==> src/rtl/counter_pkg.sv <==
// Shared definitions for the counter sequencing controller and its datapath:
// state encoding, default widths and mode constants.
package counter_pkg;

    localparam int DEF_WIDTH  = 4;
    localparam int DEF_WRAP_W = 8;

    localparam logic MODE_ONESHOT  = 1'b0;
    localparam logic MODE_PERIODIC = 1'b1;

    typedef enum logic [1:0] {
        S_IDLE = 2'd0,
        S_RUN  = 2'd1,
        S_HOLD = 2'd2,
        S_DONE = 2'd3
    } state_t;

endpackage

==> src/rtl/counter_core.sv <==
// Counter datapath: clearable, enable-gated up counter with a terminal-count
// compare against an externally held terminal value.
module counter_core
    import counter_pkg::*;
#(
    parameter int WIDTH = DEF_WIDTH
) (
    input  logic             clk,
    input  logic             rst_n,
    input  logic             clr,
    input  logic             en,
    input  logic [WIDTH-1:0] term,
    output logic [WIDTH-1:0] count,
    output logic             tc
);

    logic [WIDTH-1:0] count_r;

    // Count register: clear wins over enable, otherwise hold.
    always_ff @(posedge clk) begin
        if (!rst_n) begin
            count_r <= {WIDTH{1'b0}};
        end else if (clr) begin
            count_r <= {WIDTH{1'b0}};
        end else if (en) begin
            count_r <= count_r + {{(WIDTH-1){1'b0}}, 1'b1};
        end else begin
            count_r <= count_r;
        end
    end

    assign count = count_r;
    assign tc    = (count_r == term);

endmodule

==> src/rtl/counter_ctrl.sv <==
// Sequencing controller: command decode, terminal/mode latches, saturating
// wrap counter and status decode around a single counter_core instance.
module counter_ctrl
    import counter_pkg::*;
#(
    parameter int WIDTH  = DEF_WIDTH,
    parameter int WRAP_W = DEF_WRAP_W
) (
    input  logic              clk,
    input  logic              rst_n,
    input  logic              start,
    input  logic              stop,
    input  logic              pause,
    input  logic              mode,
    input  logic [WIDTH-1:0]  term,
    output logic [WIDTH-1:0]  count,
    output logic              rco,
    output logic              busy,
    output logic              done,
    output logic [WRAP_W-1:0] wraps
);

    state_t              state_r;
    state_t              state_nx_s;
    logic [WIDTH-1:0]    term_q_r;
    logic                mode_q_r;
    logic [WRAP_W-1:0]   wraps_r;
    logic [WRAP_W-1:0]   wraps_nx_s;
    logic                clr_s;
    logic                en_s;
    logic                latch_s;
    logic                tc_s;

    counter_core #(
        .WIDTH (WIDTH)
    ) u_core (
        .clk   (clk),
        .rst_n (rst_n),
        .clr   (clr_s),
        .en    (en_s),
        .term  (term_q_r),
        .count (count),
        .tc    (tc_s)
    );

    // Next-state and datapath control; stop beats start, start beats pause.
    always_comb begin
        state_nx_s = state_r;
        clr_s      = 1'b0;
        en_s       = 1'b0;
        latch_s    = 1'b0;
        wraps_nx_s = wraps_r;
        if (stop) begin
            state_nx_s = S_IDLE;
            clr_s      = 1'b1;
        end else if (start && ((state_r == S_IDLE) || (state_r == S_DONE))) begin
            state_nx_s = S_RUN;
            clr_s      = 1'b1;
            latch_s    = 1'b1;
            wraps_nx_s = {WRAP_W{1'b0}};
        end else begin
            case (state_r)
                S_RUN: begin
                    if (pause) begin
                        // Pause defers both the increment and any terminal action.
                        state_nx_s = S_HOLD;
                    end else if (tc_s) begin
                        if (mode_q_r == MODE_PERIODIC) begin
                            clr_s = 1'b1;
                            if (wraps_r != {WRAP_W{1'b1}}) begin
                                wraps_nx_s = wraps_r + {{(WRAP_W-1){1'b0}}, 1'b1};
                            end else begin
                                wraps_nx_s = wraps_r;
                            end
                        end else begin
                            state_nx_s = S_DONE;
                        end
                    end else begin
                        en_s = 1'b1;
                    end
                end
                S_HOLD: begin
                    if (!pause) begin
                        state_nx_s = S_RUN;
                    end else begin
                        state_nx_s = S_HOLD;
                    end
                end
                S_IDLE: state_nx_s = S_IDLE;
                S_DONE: state_nx_s = S_DONE;
                default: begin
                    state_nx_s = S_IDLE;
                    clr_s      = 1'b1;
                end
            endcase
        end
    end

    // State register.
    always_ff @(posedge clk) begin
        if (!rst_n) begin
            state_r <= S_IDLE;
        end else begin
            state_r <= state_nx_s;
        end
    end

    // Terminal count and mode are captured only on an accepted start.
    always_ff @(posedge clk) begin
        if (!rst_n) begin
            term_q_r <= {WIDTH{1'b0}};
            mode_q_r <= MODE_ONESHOT;
        end else if (latch_s) begin
            term_q_r <= term;
            mode_q_r <= mode;
        end else begin
            term_q_r <= term_q_r;
            mode_q_r <= mode_q_r;
        end
    end

    // Wrap-event counter register.
    always_ff @(posedge clk) begin
        if (!rst_n) begin
            wraps_r <= {WRAP_W{1'b0}};
        end else begin
            wraps_r <= wraps_nx_s;
        end
    end

    assign rco   = (state_r == S_RUN) && tc_s;
    assign busy  = (state_r == S_RUN) || (state_r == S_HOLD);
    assign done  = (state_r == S_DONE);
    assign wraps = wraps_r;

endmodule
==> config.mk <==
export PLATFORM = ihp-sg13g2
export DESIGN_NAME = counter_ctrl
export DESIGN_NICKNAME = d
export VERILOG_FILES = /design/src/rtl/counter_pkg.sv /design/src/rtl/counter_core.sv /design/src/rtl/counter_ctrl.sv
export SDC_FILE = /design/constraint.sdc
export NUM_CORES = 1
export LEC_CHECK = 0
export BUFFER_PORTS_ARGS = -buffer_cell sg13g2_buf_1
export CAP_MARGIN = 5
export CORE_MARGIN = 22
export CORE_UTILIZATION = 50
export CTS_CLUSTER_SIZE = 8
export DETAILED_ROUTE_END_ITERATION = 12
export PLACE_DENSITY = 0.81
export RECOVER_POWER = 50
export SYNTH_ARGS = -nofsm -noshare
export SYNTH_HDL_FRONTEND = slang
export SYNTH_SLANG_ARGS = --single-unit
==> constraint.sdc <==
create_clock -name clk -period 1.6 [get_ports clk]
set_clock_uncertainty 0.15 [all_clocks]
set_input_delay 0.16 -clock clk [delete_from_list [all_inputs] [get_ports clk]]
set_output_delay 0.16 -clock clk [all_outputs]
set_load 0.02 [all_outputs]
==> results of run 1 <==
==> sequential cells by signal, indices dropped and copies added, names as in the netlist <==
register	count
mode_q_r	1
state_r	2
term_q_r	4
wraps	8
u_core.count	4
==> logic make-up (layout without fill, tap and decap cells) <==
logic type      Yosys count  count (layout)  synth area share
xor+xnor                  9               9            0.0650
flops                    19              19             0.463
other cells               1              19           0.00361
compound gates           21              21             0.103
simple gates             70              70             0.331
buf+inv                  12              50            0.0343
==> per-layer routing <==
layer	part of all wire	GRT usage	vias to the layer above
Metal3	0.42	0.0731	13
Metal1	-	-	569
Metal4	0.013	0	0
Metal2	0.57	0.138	460
Metal5	0	0	-
==> critical path, cell delays in order, from the launching register on <==
cell	delay, ns
dfrbpq_1	0.22
xor2_1	0.12
nor4_2	0.22
buf_1	0.18
and2_1	0.11
buf_1	0.12
==> through the flow <==
stage	total power, uW	setup slack (ns)
after global routing	918	0.0378
final	890	0.121
after detailed placement	725	0.250
after floorplan	703	0.228
after global placement	724	0.296
after CTS	893	0.111
==> synth_stat cells (all sizes together), types with 3 or more instances <==
| cell type | instances |
|---|---|
| nand3 | 10 |
| nand4 | 9 |
| a21oi | 12 |
| nor4 | 5 |
| dfrbpq | 19 |
| xor2 | 6 |
| and4 | 3 |
| xnor2 | 3 |
| inv | 10 |
| o21ai | 6 |
| and2 | 3 |
| nand2 | 18 |
| nor2b | 3 |
| nor2 | 10 |
==> layout make-up <==
| class | count | area, sq um | share of cell area |
|---|---|---|---|
| sequential | 19 | 931 | 0.377 |
| timing repair buffer | 34 | 292 | 0.118 |
| clock inverter | 1 | 5.44 | 0.00221 |
| multi-input combinational | 100 | 1000 | 0.406 |
| tie | 19 | 138 | 0.0559 |
| inverter | 10 | 54.4 | 0.0221 |
| clock buffer | 5 | 45.4 | 0.0184 |
==> report_power, final <==
part	internal (uW)	total [uW]	switching, uW
Combinational	28.9	71.8	42.9
Sequential	647	652	4.61
Clock	64.0	166	102
Total	740	890	149
==> timing repair <==
action | 4_1_cts | 5_1_grt
resized for setup | 0 | 0
hold buffers | 5 | 0
hold endpoints to repair | 5 | 0
==> worst min path at each step <==
stage                                         from                  endpoint  slack, ns
after floorplan                               stop   state_r[1]$_SDFFE_PP0P_       0.07
after global placement    term_q_r[3]$_SDFFE_PN0P_  term_q_r[3]$_SDFFE_PN0P_       0.15
after detailed placement     wraps[7]$_SDFFE_PN0P_     wraps[7]$_SDFFE_PN0P_       0.16
after CTS                                     stop   state_r[1]$_SDFFE_PP0P_       0.04
after global routing                          stop   state_r[1]$_SDFFE_PP0P_       0.04
final                                         stop   state_r[1]$_SDFFE_PP0P_       0.06
==> results by group, run 1 <==
Run status
  • Status: finished, final reports clean

Setup path
  • CP endpoint: rco
  • WP data arrival: 1.17 ns
  • Reg2reg end: wraps[0]$_SDFFE_PN0P_
  • Worst Path Required: 1.29 ns
  • Kind of critical path: reg2out
  • Reg-to-reg startpoint: state_r[0]$_SDFFE_PP0P_
  • Worst r2r path cells: 5
  • Worst Setup Start Kind: register
  • Crit path capture type: output port
  • Worst Path Max Fanout: 7
  • R2R Setup Slk: 0.23 ns
  • CP startpoint: u_core.count[2]$_SDFFE_PP0P_

Final layout
  • Commonest non-fill, non-tap cell in the layout: buf_1
  • Final core utilization: 0.649
  • Diode count: 0
  • Post-layout nets: 199
  • Most frequent cells in the layout: 29 x buf_1, 19 x dfrbpq_1, 19 x tiehi, 18 x nand2_1
  • Layout Cells excl Fill: 188
  • Post-route cell area: 2470 sq um
  • Area grow syn2layout: 22.9%
  • Fillers: 208
  • Layout cell share with drive strength beyond 1: 0.0426

Clock network
  • H-tree depth: 2
  • Clock slew at reported path FFs: 0.06 ns
  • Clk buf depth: 2
  • CTS tree: done
  • Clock sinks: 19
  • Root buffer cell: buf_2
  • Num CTS Buffers: 5
  • Worst skew pair latency: 0.19 ns
  • Setup bufs post-CTS: 0

Route
  • Metal4 WL: 52 microns
  • Metal2 wire length: 2.19 mm
  • Wire per inst: 20.6 microns
  • 1st-pass router iterations: 4
  • Number of vias per cell: 5.54
  • Via count: 1042
  • 1st-iter DRT viols: 79
  • Post-route ant nets: 0
  • Routed wl Metal3: 1.62 mm
  • # DRC: 0
  • Final wirelength: 3.87 mm

Synth
  • Synth Instances: 132
  • Top-area cell type share of the netlist area: 0.463
  • Main synth FF type: dfrbpq_1
  • Mean Syn Cell Area: 15.2 sq um
  • Cell area after synthesis: 2010 sq um
  • Yosys reg bits: 19
  • Sequential area share after synthesis: 0.463
  • Ys Warns: 1
  • Post-synth top area cell: dfrbpq_1
  • Synth cell types: 27
  • Top cells by area, synth: dfrbpq_1 46%, nand2_1 6.5%, a21oi_1 5.0%

GRT
  • GRT overflow: 0
  • First-pass GRT wire length: 6.15 mm
  • Vias in the first global route: 1036
  • Initial antenna violation count: 0
  • Largest net degree at the start of global routing: 9
  • GRT Overall Usage: 0.0506

Floorplan
  • Standard-cell rows: 16
  • Die height: 107 microns
  • Core footprint: 3800 sq um
  • Die Wd: 107 microns
  • Die area: 11500 sq um
  • Initial Utilization: 0.528
  • Number of primary I/O pins: 25
  • Tap cells: 0

Pwr
  • Pwr Density: 361 nW/um^2
  • Max VDD drop: 2320 uV
  • Leakage: 0.0921 uW

Placed design
  • IO buf count: 24
  • Area of placed instances: 2340 sq um
  • RD Place Congestion: 0.489
  • DP Wirelength: 3.04 mm
  • Cells after DPL: 177

Hold path
  • Hold Path Class: in2reg
  • Hold Crit Depth: 2

Timing
  • Max-fanout violation count: 0
  • Period utilization: 0.924
  • Unrepaired setup endpoints after global routing: no
  • Fmax: 0.676 GHz
  • Setup TNS: 0 ns
  • Worst-margin pin slew: 0.265 ns
  • Final hold violation count: 0
  • Slew Viols, Final: 0
  • Endpoints failing setup: 0
  • Hold slack final: 0.0592 ns
  • Slew HR: 0.894
  • Final min period: 1.48 ns

Job
  • Max-Cap Viols: 0
Power figures use the tool's default switching activity.
==> run 2, diff against run 1 <==
- SETUP_SLACK_MARGIN: default -> 0.3
==> results by group, run 2 (synthesized netlist as in run 1, its figures left out) <==
Run status
  • Status: finished, final reports clean

Clock network
  • Root buffer cell: buf_2
  • Clock slew at reported path FFs: 0.06 ns
  • H-tree depth: 2
  • Clk buf depth: 2
  • Num CTS Buffers: 5
  • Worst skew pair latency: 0.20 ns
  • Clock sinks: 19
  • CTS tree: done

Pwr
  • Internal: 761 uW
  • Switch Pwr: 161 uW
  • Combinational power share: 0.090
  • Sequential share of power: 0.707
  • Pwr Density: 353 nW/um^2
  • Switching part of the total: 0.174
  • Max VDD drop: 3420 uV
  • Leakage: 0.0856 uW
  • Clock power share: 0.203

GRT
  • First-pass GRT wire length: 6.71 mm
  • Initial antenna violation count: 0
  • GRT overflow: 0
  • Vias in the first global route: 1108
  • Largest net degree at the start of global routing: 9
  • GRT Overall Usage: 0.0549

Timing
  • Worst-margin pin slew: 0.193 ns
  • Unrepaired setup endpoints after global routing: yes
  • Max-fanout violation count: 0
  • Setup TNS: 0 ns
  • Slew Viols, Final: 0
  • Endpoints failing setup: 0
  • Fmax: 0.742 GHz
  • Final min period: 1.35 ns
  • Slew HR: 0.923
  • Final hold violation count: 0
  • Period utilization: 0.842

Setup path
  • CP Cell Sequence: xor2_1, nor4_2, buf_2, and2_2, buf_8
  • Kind of critical path: reg2out
  • Worst Path Required: 1.29 ns
  • Crit-path max cell delay: 0.22 ns
  • Crit path capture type: output port
  • CP max stage cell: dfrbpq_1
  • WP data arrival: 1.04 ns
  • Worst Setup Start Kind: register
  • Worst Path Max Fanout: 4

Route
  • Final wirelength: 4.31 mm
  • 1st-iter DRT viols: 128
  • Wire per inst: 21.3 microns
  • 1st-pass router iterations: 4
  • Via count: 1171
  • # DRC: 0
  • Post-route ant nets: 0
  • Number of vias per cell: 5.80

Placed design
  • DP Wirelength: 3.12 mm
  • RD Place Congestion: 0.493
  • IO buf count: 24
  • Area of placed instances: 2350 sq um

Floorplan
  • Die area: 11500 sq um
  • Die height: 107 microns
  • Standard-cell rows: 16
  • Number of primary I/O pins: 25
  • Initial Utilization: 0.528
  • Core footprint: 3800 sq um
  • Die Wd: 107 microns
  • Tap cells: 0

Final layout
  • Fillers: 198
  • Most frequent cells in the layout: 38 x buf_1, 19 x dfrbpq_1, 19 x tiehi, 18 x nand2_1
  • Post-layout nets: 211
  • Post-route cell area: 2610 sq um
  • Multi-input combinational cell area: 1010 sq um
  • Layout cell share with drive strength beyond 1: 0.0842
  • Diode count: 0
  • Commonest non-fill, non-tap cell in the layout: buf_1
  • FF/Latch Area: 931 sq um
  • Max reg flops: 8
  • Area grow syn2layout: 29.8%

Job
  • Max-Cap Viols: 0

Hold path
  • Hold Path Class: in2reg
run 2: changes by cell type in the layout (fill, tap and decap cells not counted):
cell	delta
buf_1	+9
buf_2	+3
and4_1	-2
and4_2	+2
and2_1	-1
and2_2	+1
buf_4	+1
buf_8	+1
nor2_1	-1
nor2_2	+1
run 2: metal layers:
layer   wire length, microns  track usage
Metal3                  1780       0.0770
Metal2                  2320        0.150
Metal5                     0            0
Metal4                   207      0.00264
run 2: critical path, delay by kind of cell, from the launching register on:
| family | cells | cell delay, ns |
|---|---|---|
| AND/OR/NAND/NOR | 2 | 0.29 |
| buffers and inverters | 2 | 0.21 |
| flip-flops | 1 | 0.22 |
| XOR/XNOR | 1 | 0.12 |
run 2: stage by stage:
stage / worst slack (ns) / cells / util / hold WS [ns] / total power [uW]
2_1_floorplan: 0.279 / 150 / - / 0.0707 / 704
3_3_place_gp: 0.300 / 178 / 0.617 / 0.140 / 724
3_5_place_dp: 0.253 / 178 / 0.617 / 0.152 / 726
4_1_cts: 0.273 / 193 / 0.663 / 0.0283 / 916
5_1_grt: 0.195 / 202 / 0.686 / 0.0366 / 954
6_report: 0.253 / 202 / 0.686 / 0.0490 / 921
run 2: repair_timing:
| item | CTS | global route |
|---|---|---|
| setup endpoints to repair | 7 | 19 |
| pin swaps | 1 | 12 |
| setup buffers | 2 | 9 |
| endpoints found under the hold margin | 5 | 0 |
| gates cloned | 0 | 0 |
| hold buffers | 5 | 0 |
| resized for setup | 3 | 12 |
run 2: path summary, 6_finish.rpt:
check | from | endpoint | depth (start not counted) | slack (ns)
max | u_core.count[1]$_SDFFE_PP0P_ | rco | 5 | 0.25
min | stop | state_r[1]$_SDFFE_PP0P_ | 2 | 0.05
max reg2reg | wraps[1]$_SDFFE_PN0P_ | wraps[2]$_SDFFE_PN0P_ | 6 | 0.29
min reg2reg | term_q_r[3]$_SDFFE_PN0P_ | term_q_r[3]$_SDFFE_PN0P_ | 2 | 0.17
run 2: final cells by class:
cell class | count | share of cell area
Multi-Input combinational cell | 100 | 0.388
Sequential cell | 19 | 0.357
Timing Repair Buffer | 46 | 0.157
Tie cell | 19 | 0.0529
Clock buffer | 7 | 0.0230
Inverter | 10 | 0.0209
Clock inverter | 1 | 0.00209
run 2: power by group through the flow:
stage | logic, uW | clock network [uW] | registers (uW)
floorplan | 42.1 | 0 | 662
global placement | 61.9 | 0 | 662
detailed placement | 63.3 | 0 | 663
CTS | 73.5 | 192 | 651
global route | 91.8 | 212 | 650
finish | 83.2 | 187 | 651
==> run 3, diff against run 2 <==
- CORE_UTILIZATION: 50 -> 49
- PLACE_DENSITY: 0.81 -> 0.82
- clock period: 1.6 -> 1.2 ns (I/O delays scaled with it)
==> results by group, run 3 (synthesized netlist as in run 1, its figures left out) <==
Run status
  • Status: finished, violations left
  • Failing checks: setup timing

Route
  • # DRC: 0
  • Wire per inst: 24.1 microns
  • Number of vias per cell: 6.04
  • Post-route ant nets: 0
  • Final wirelength: 5.42 mm
  • 1st-pass router iterations: 4
  • 1st-iter DRT viols: 129
  • Via count: 1358

Timing
  • Unrepaired setup endpoints after global routing: yes
  • Final hold violation count: 0
  • Setup ws final: -0.122 ns
  • Period utilization: 1.10
  • Hold slack final: 0.0766 ns
  • Max-fanout violation count: 0
  • Final min period: 1.32 ns
  • Slew Viols, Final: 0
  • Endpoints failing setup: 13
  • Fmax: 0.756 GHz
  • Worst-margin pin slew: 0.194 ns
  • Slew HR: 0.923

Clock network
  • CTS tree: done
  • Root buffer cell: buf_2
  • Clock sinks: 19
  • H-tree depth: 2
  • Clock slew at reported path FFs: 0.07 ns
  • Clk buf depth: 2
  • Num CTS Buffers: 5
  • Worst skew pair latency: 0.20 ns

Final layout
  • Final core utilization: 0.817
  • Diode count: 0
  • Area grow syn2layout: 57.1%
  • Most frequent cells in the layout: 33 x buf_1, 20 x buf_2, 19 x tiehi, 15 x buf_8, 11 x nand2_2
  • Fillers: 138
  • Layout cell share with drive strength beyond 1: 0.342
  • Commonest non-fill, non-tap cell in the layout: buf_1
  • Max reg flops: 8
  • Post-layout nets: 234

GRT
  • Vias in the first global route: 1214
  • GRT Overall Usage: 0.0559
  • GRT overflow: 0
  • Initial antenna violation count: 0
  • First-pass GRT wire length: 7.33 mm
  • Largest net degree at the start of global routing: 8

Floorplan
  • Die Wd: 108 microns
  • Standard-cell rows: 16
  • Core footprint: 3860 sq um
  • Die area: 11700 sq um
  • Initial Utilization: 0.520
  • Die height: 108 microns
  • Number of primary I/O pins: 25
  • Tap cells: 0

Setup path
  • WP data arrival: 1.24 ns
  • CP max stage cell: dfrbpq_2
  • Crit-path max cell delay: 0.21 ns
  • Kind of critical path: reg2reg
  • Worst Path Required: 1.12 ns
  • Delay-heaviest family, CP: simple AND/OR/NAND/NOR gates
  • CP Cell Sequence: xor2_1, nor4_2, buf_2, nand4_1, buf_1, nand2b_1, a21oi_2
  • CP Buf/Inv Count: 2
  • Crit path capture type: register
  • Worst Path Max Fanout: 3
  • Worst Setup Start Kind: register

Pwr
  • Pwr Density: 403 nW/um^2
  • Leakage: 0.0753 uW
  • Overall power: 1270 uW
  • Max VDD drop: 3660 uV

Placed design
  • RD Place Congestion: 0.511
  • IO buf count: 24
  • Pre-CTS setup slack: -0.0782 ns
  • DP Wirelength: 3.42 mm

Job
  • Max-Cap Viols: 0

Hold path
  • Hold Path Class: in2reg
[run 3: worst register-to-register path, delay by kind of cell (launching register included)]
kind / cells / stage delay [ns]
AO/OA/AOI/OAI: 1 / 0.07
flip-flops: 1 / 0.21
XOR/XNOR: 1 / 0.11
buffers and inverters: 2 / 0.24
AND/OR/NAND/NOR: 3 / 0.42
[run 3: stage by stage]
stage / TNS, ns / area, sq um / std cells
after floorplan: -0.635 / 2160 / 150
after global placement: -0.0962 / 2520 / 200
after detailed placement: -0.388 / 2520 / 200
after CTS: -0.685 / 2880 / 223
after global routing: -1.91 / 3160 / 225
final: -1.01 / 3160 / 225
[run 3: where the power goes]
group	switching (uW)	internal [uW]
Clock	141	104
Sequential	5.59	865
Combinational	81.4	73.6
Total	228	1040
[run 3: what timing repair did]
item                                    in CTS  in global routing
setup buffers                               10                  2
endpoints found under the setup margin      32                 33
resized for setup                           37                 43
hold buffers                                 5                  0
pin swaps                                    9                 10
endpoints found under the hold margin        5                  0
[run 3: final cells by class]
| class | instances | area [sq um] | area share |
|---|---|---|---|
| clock buffers | 7 | 59.9 | 0.0190 |
| clock inverters | 1 | 5.44 | 0.00173 |
| inverters | 10 | 56.2 | 0.0178 |
| multi-input cells | 100 | 1110 | 0.351 |
| flip-flops and latches | 19 | 947 | 0.300 |
| tie cells | 19 | 138 | 0.0437 |
| repair buffers | 69 | 840 | 0.266 |
[run 3: layer usage]
layer,global-route usage,part of all wire,routed length (microns)
Metal5,0,0,0
Metal4,0,0.073,394
Metal3,0.0767,0.38,2070
Metal2,0.158,0.54,2950
[run 3: worst paths after layout]
path | depth (start not counted) | start | end | slack [ns]
worst max register to register | 7 | term_q_r[0]$_SDFFE_PN0P_ | wraps[0]$_SDFFE_PN0P_ | -0.12
worst min-delay path | 3 | start | state_r[0]$_SDFFE_PP0P_ | 0.08
worst max-delay path | 7 | term_q_r[0]$_SDFFE_PN0P_ | wraps[0]$_SDFFE_PN0P_ | -0.12
worst min register to register | 2 | term_q_r[1]$_SDFFE_PN0P_ | term_q_r[1]$_SDFFE_PN0P_ | 0.17
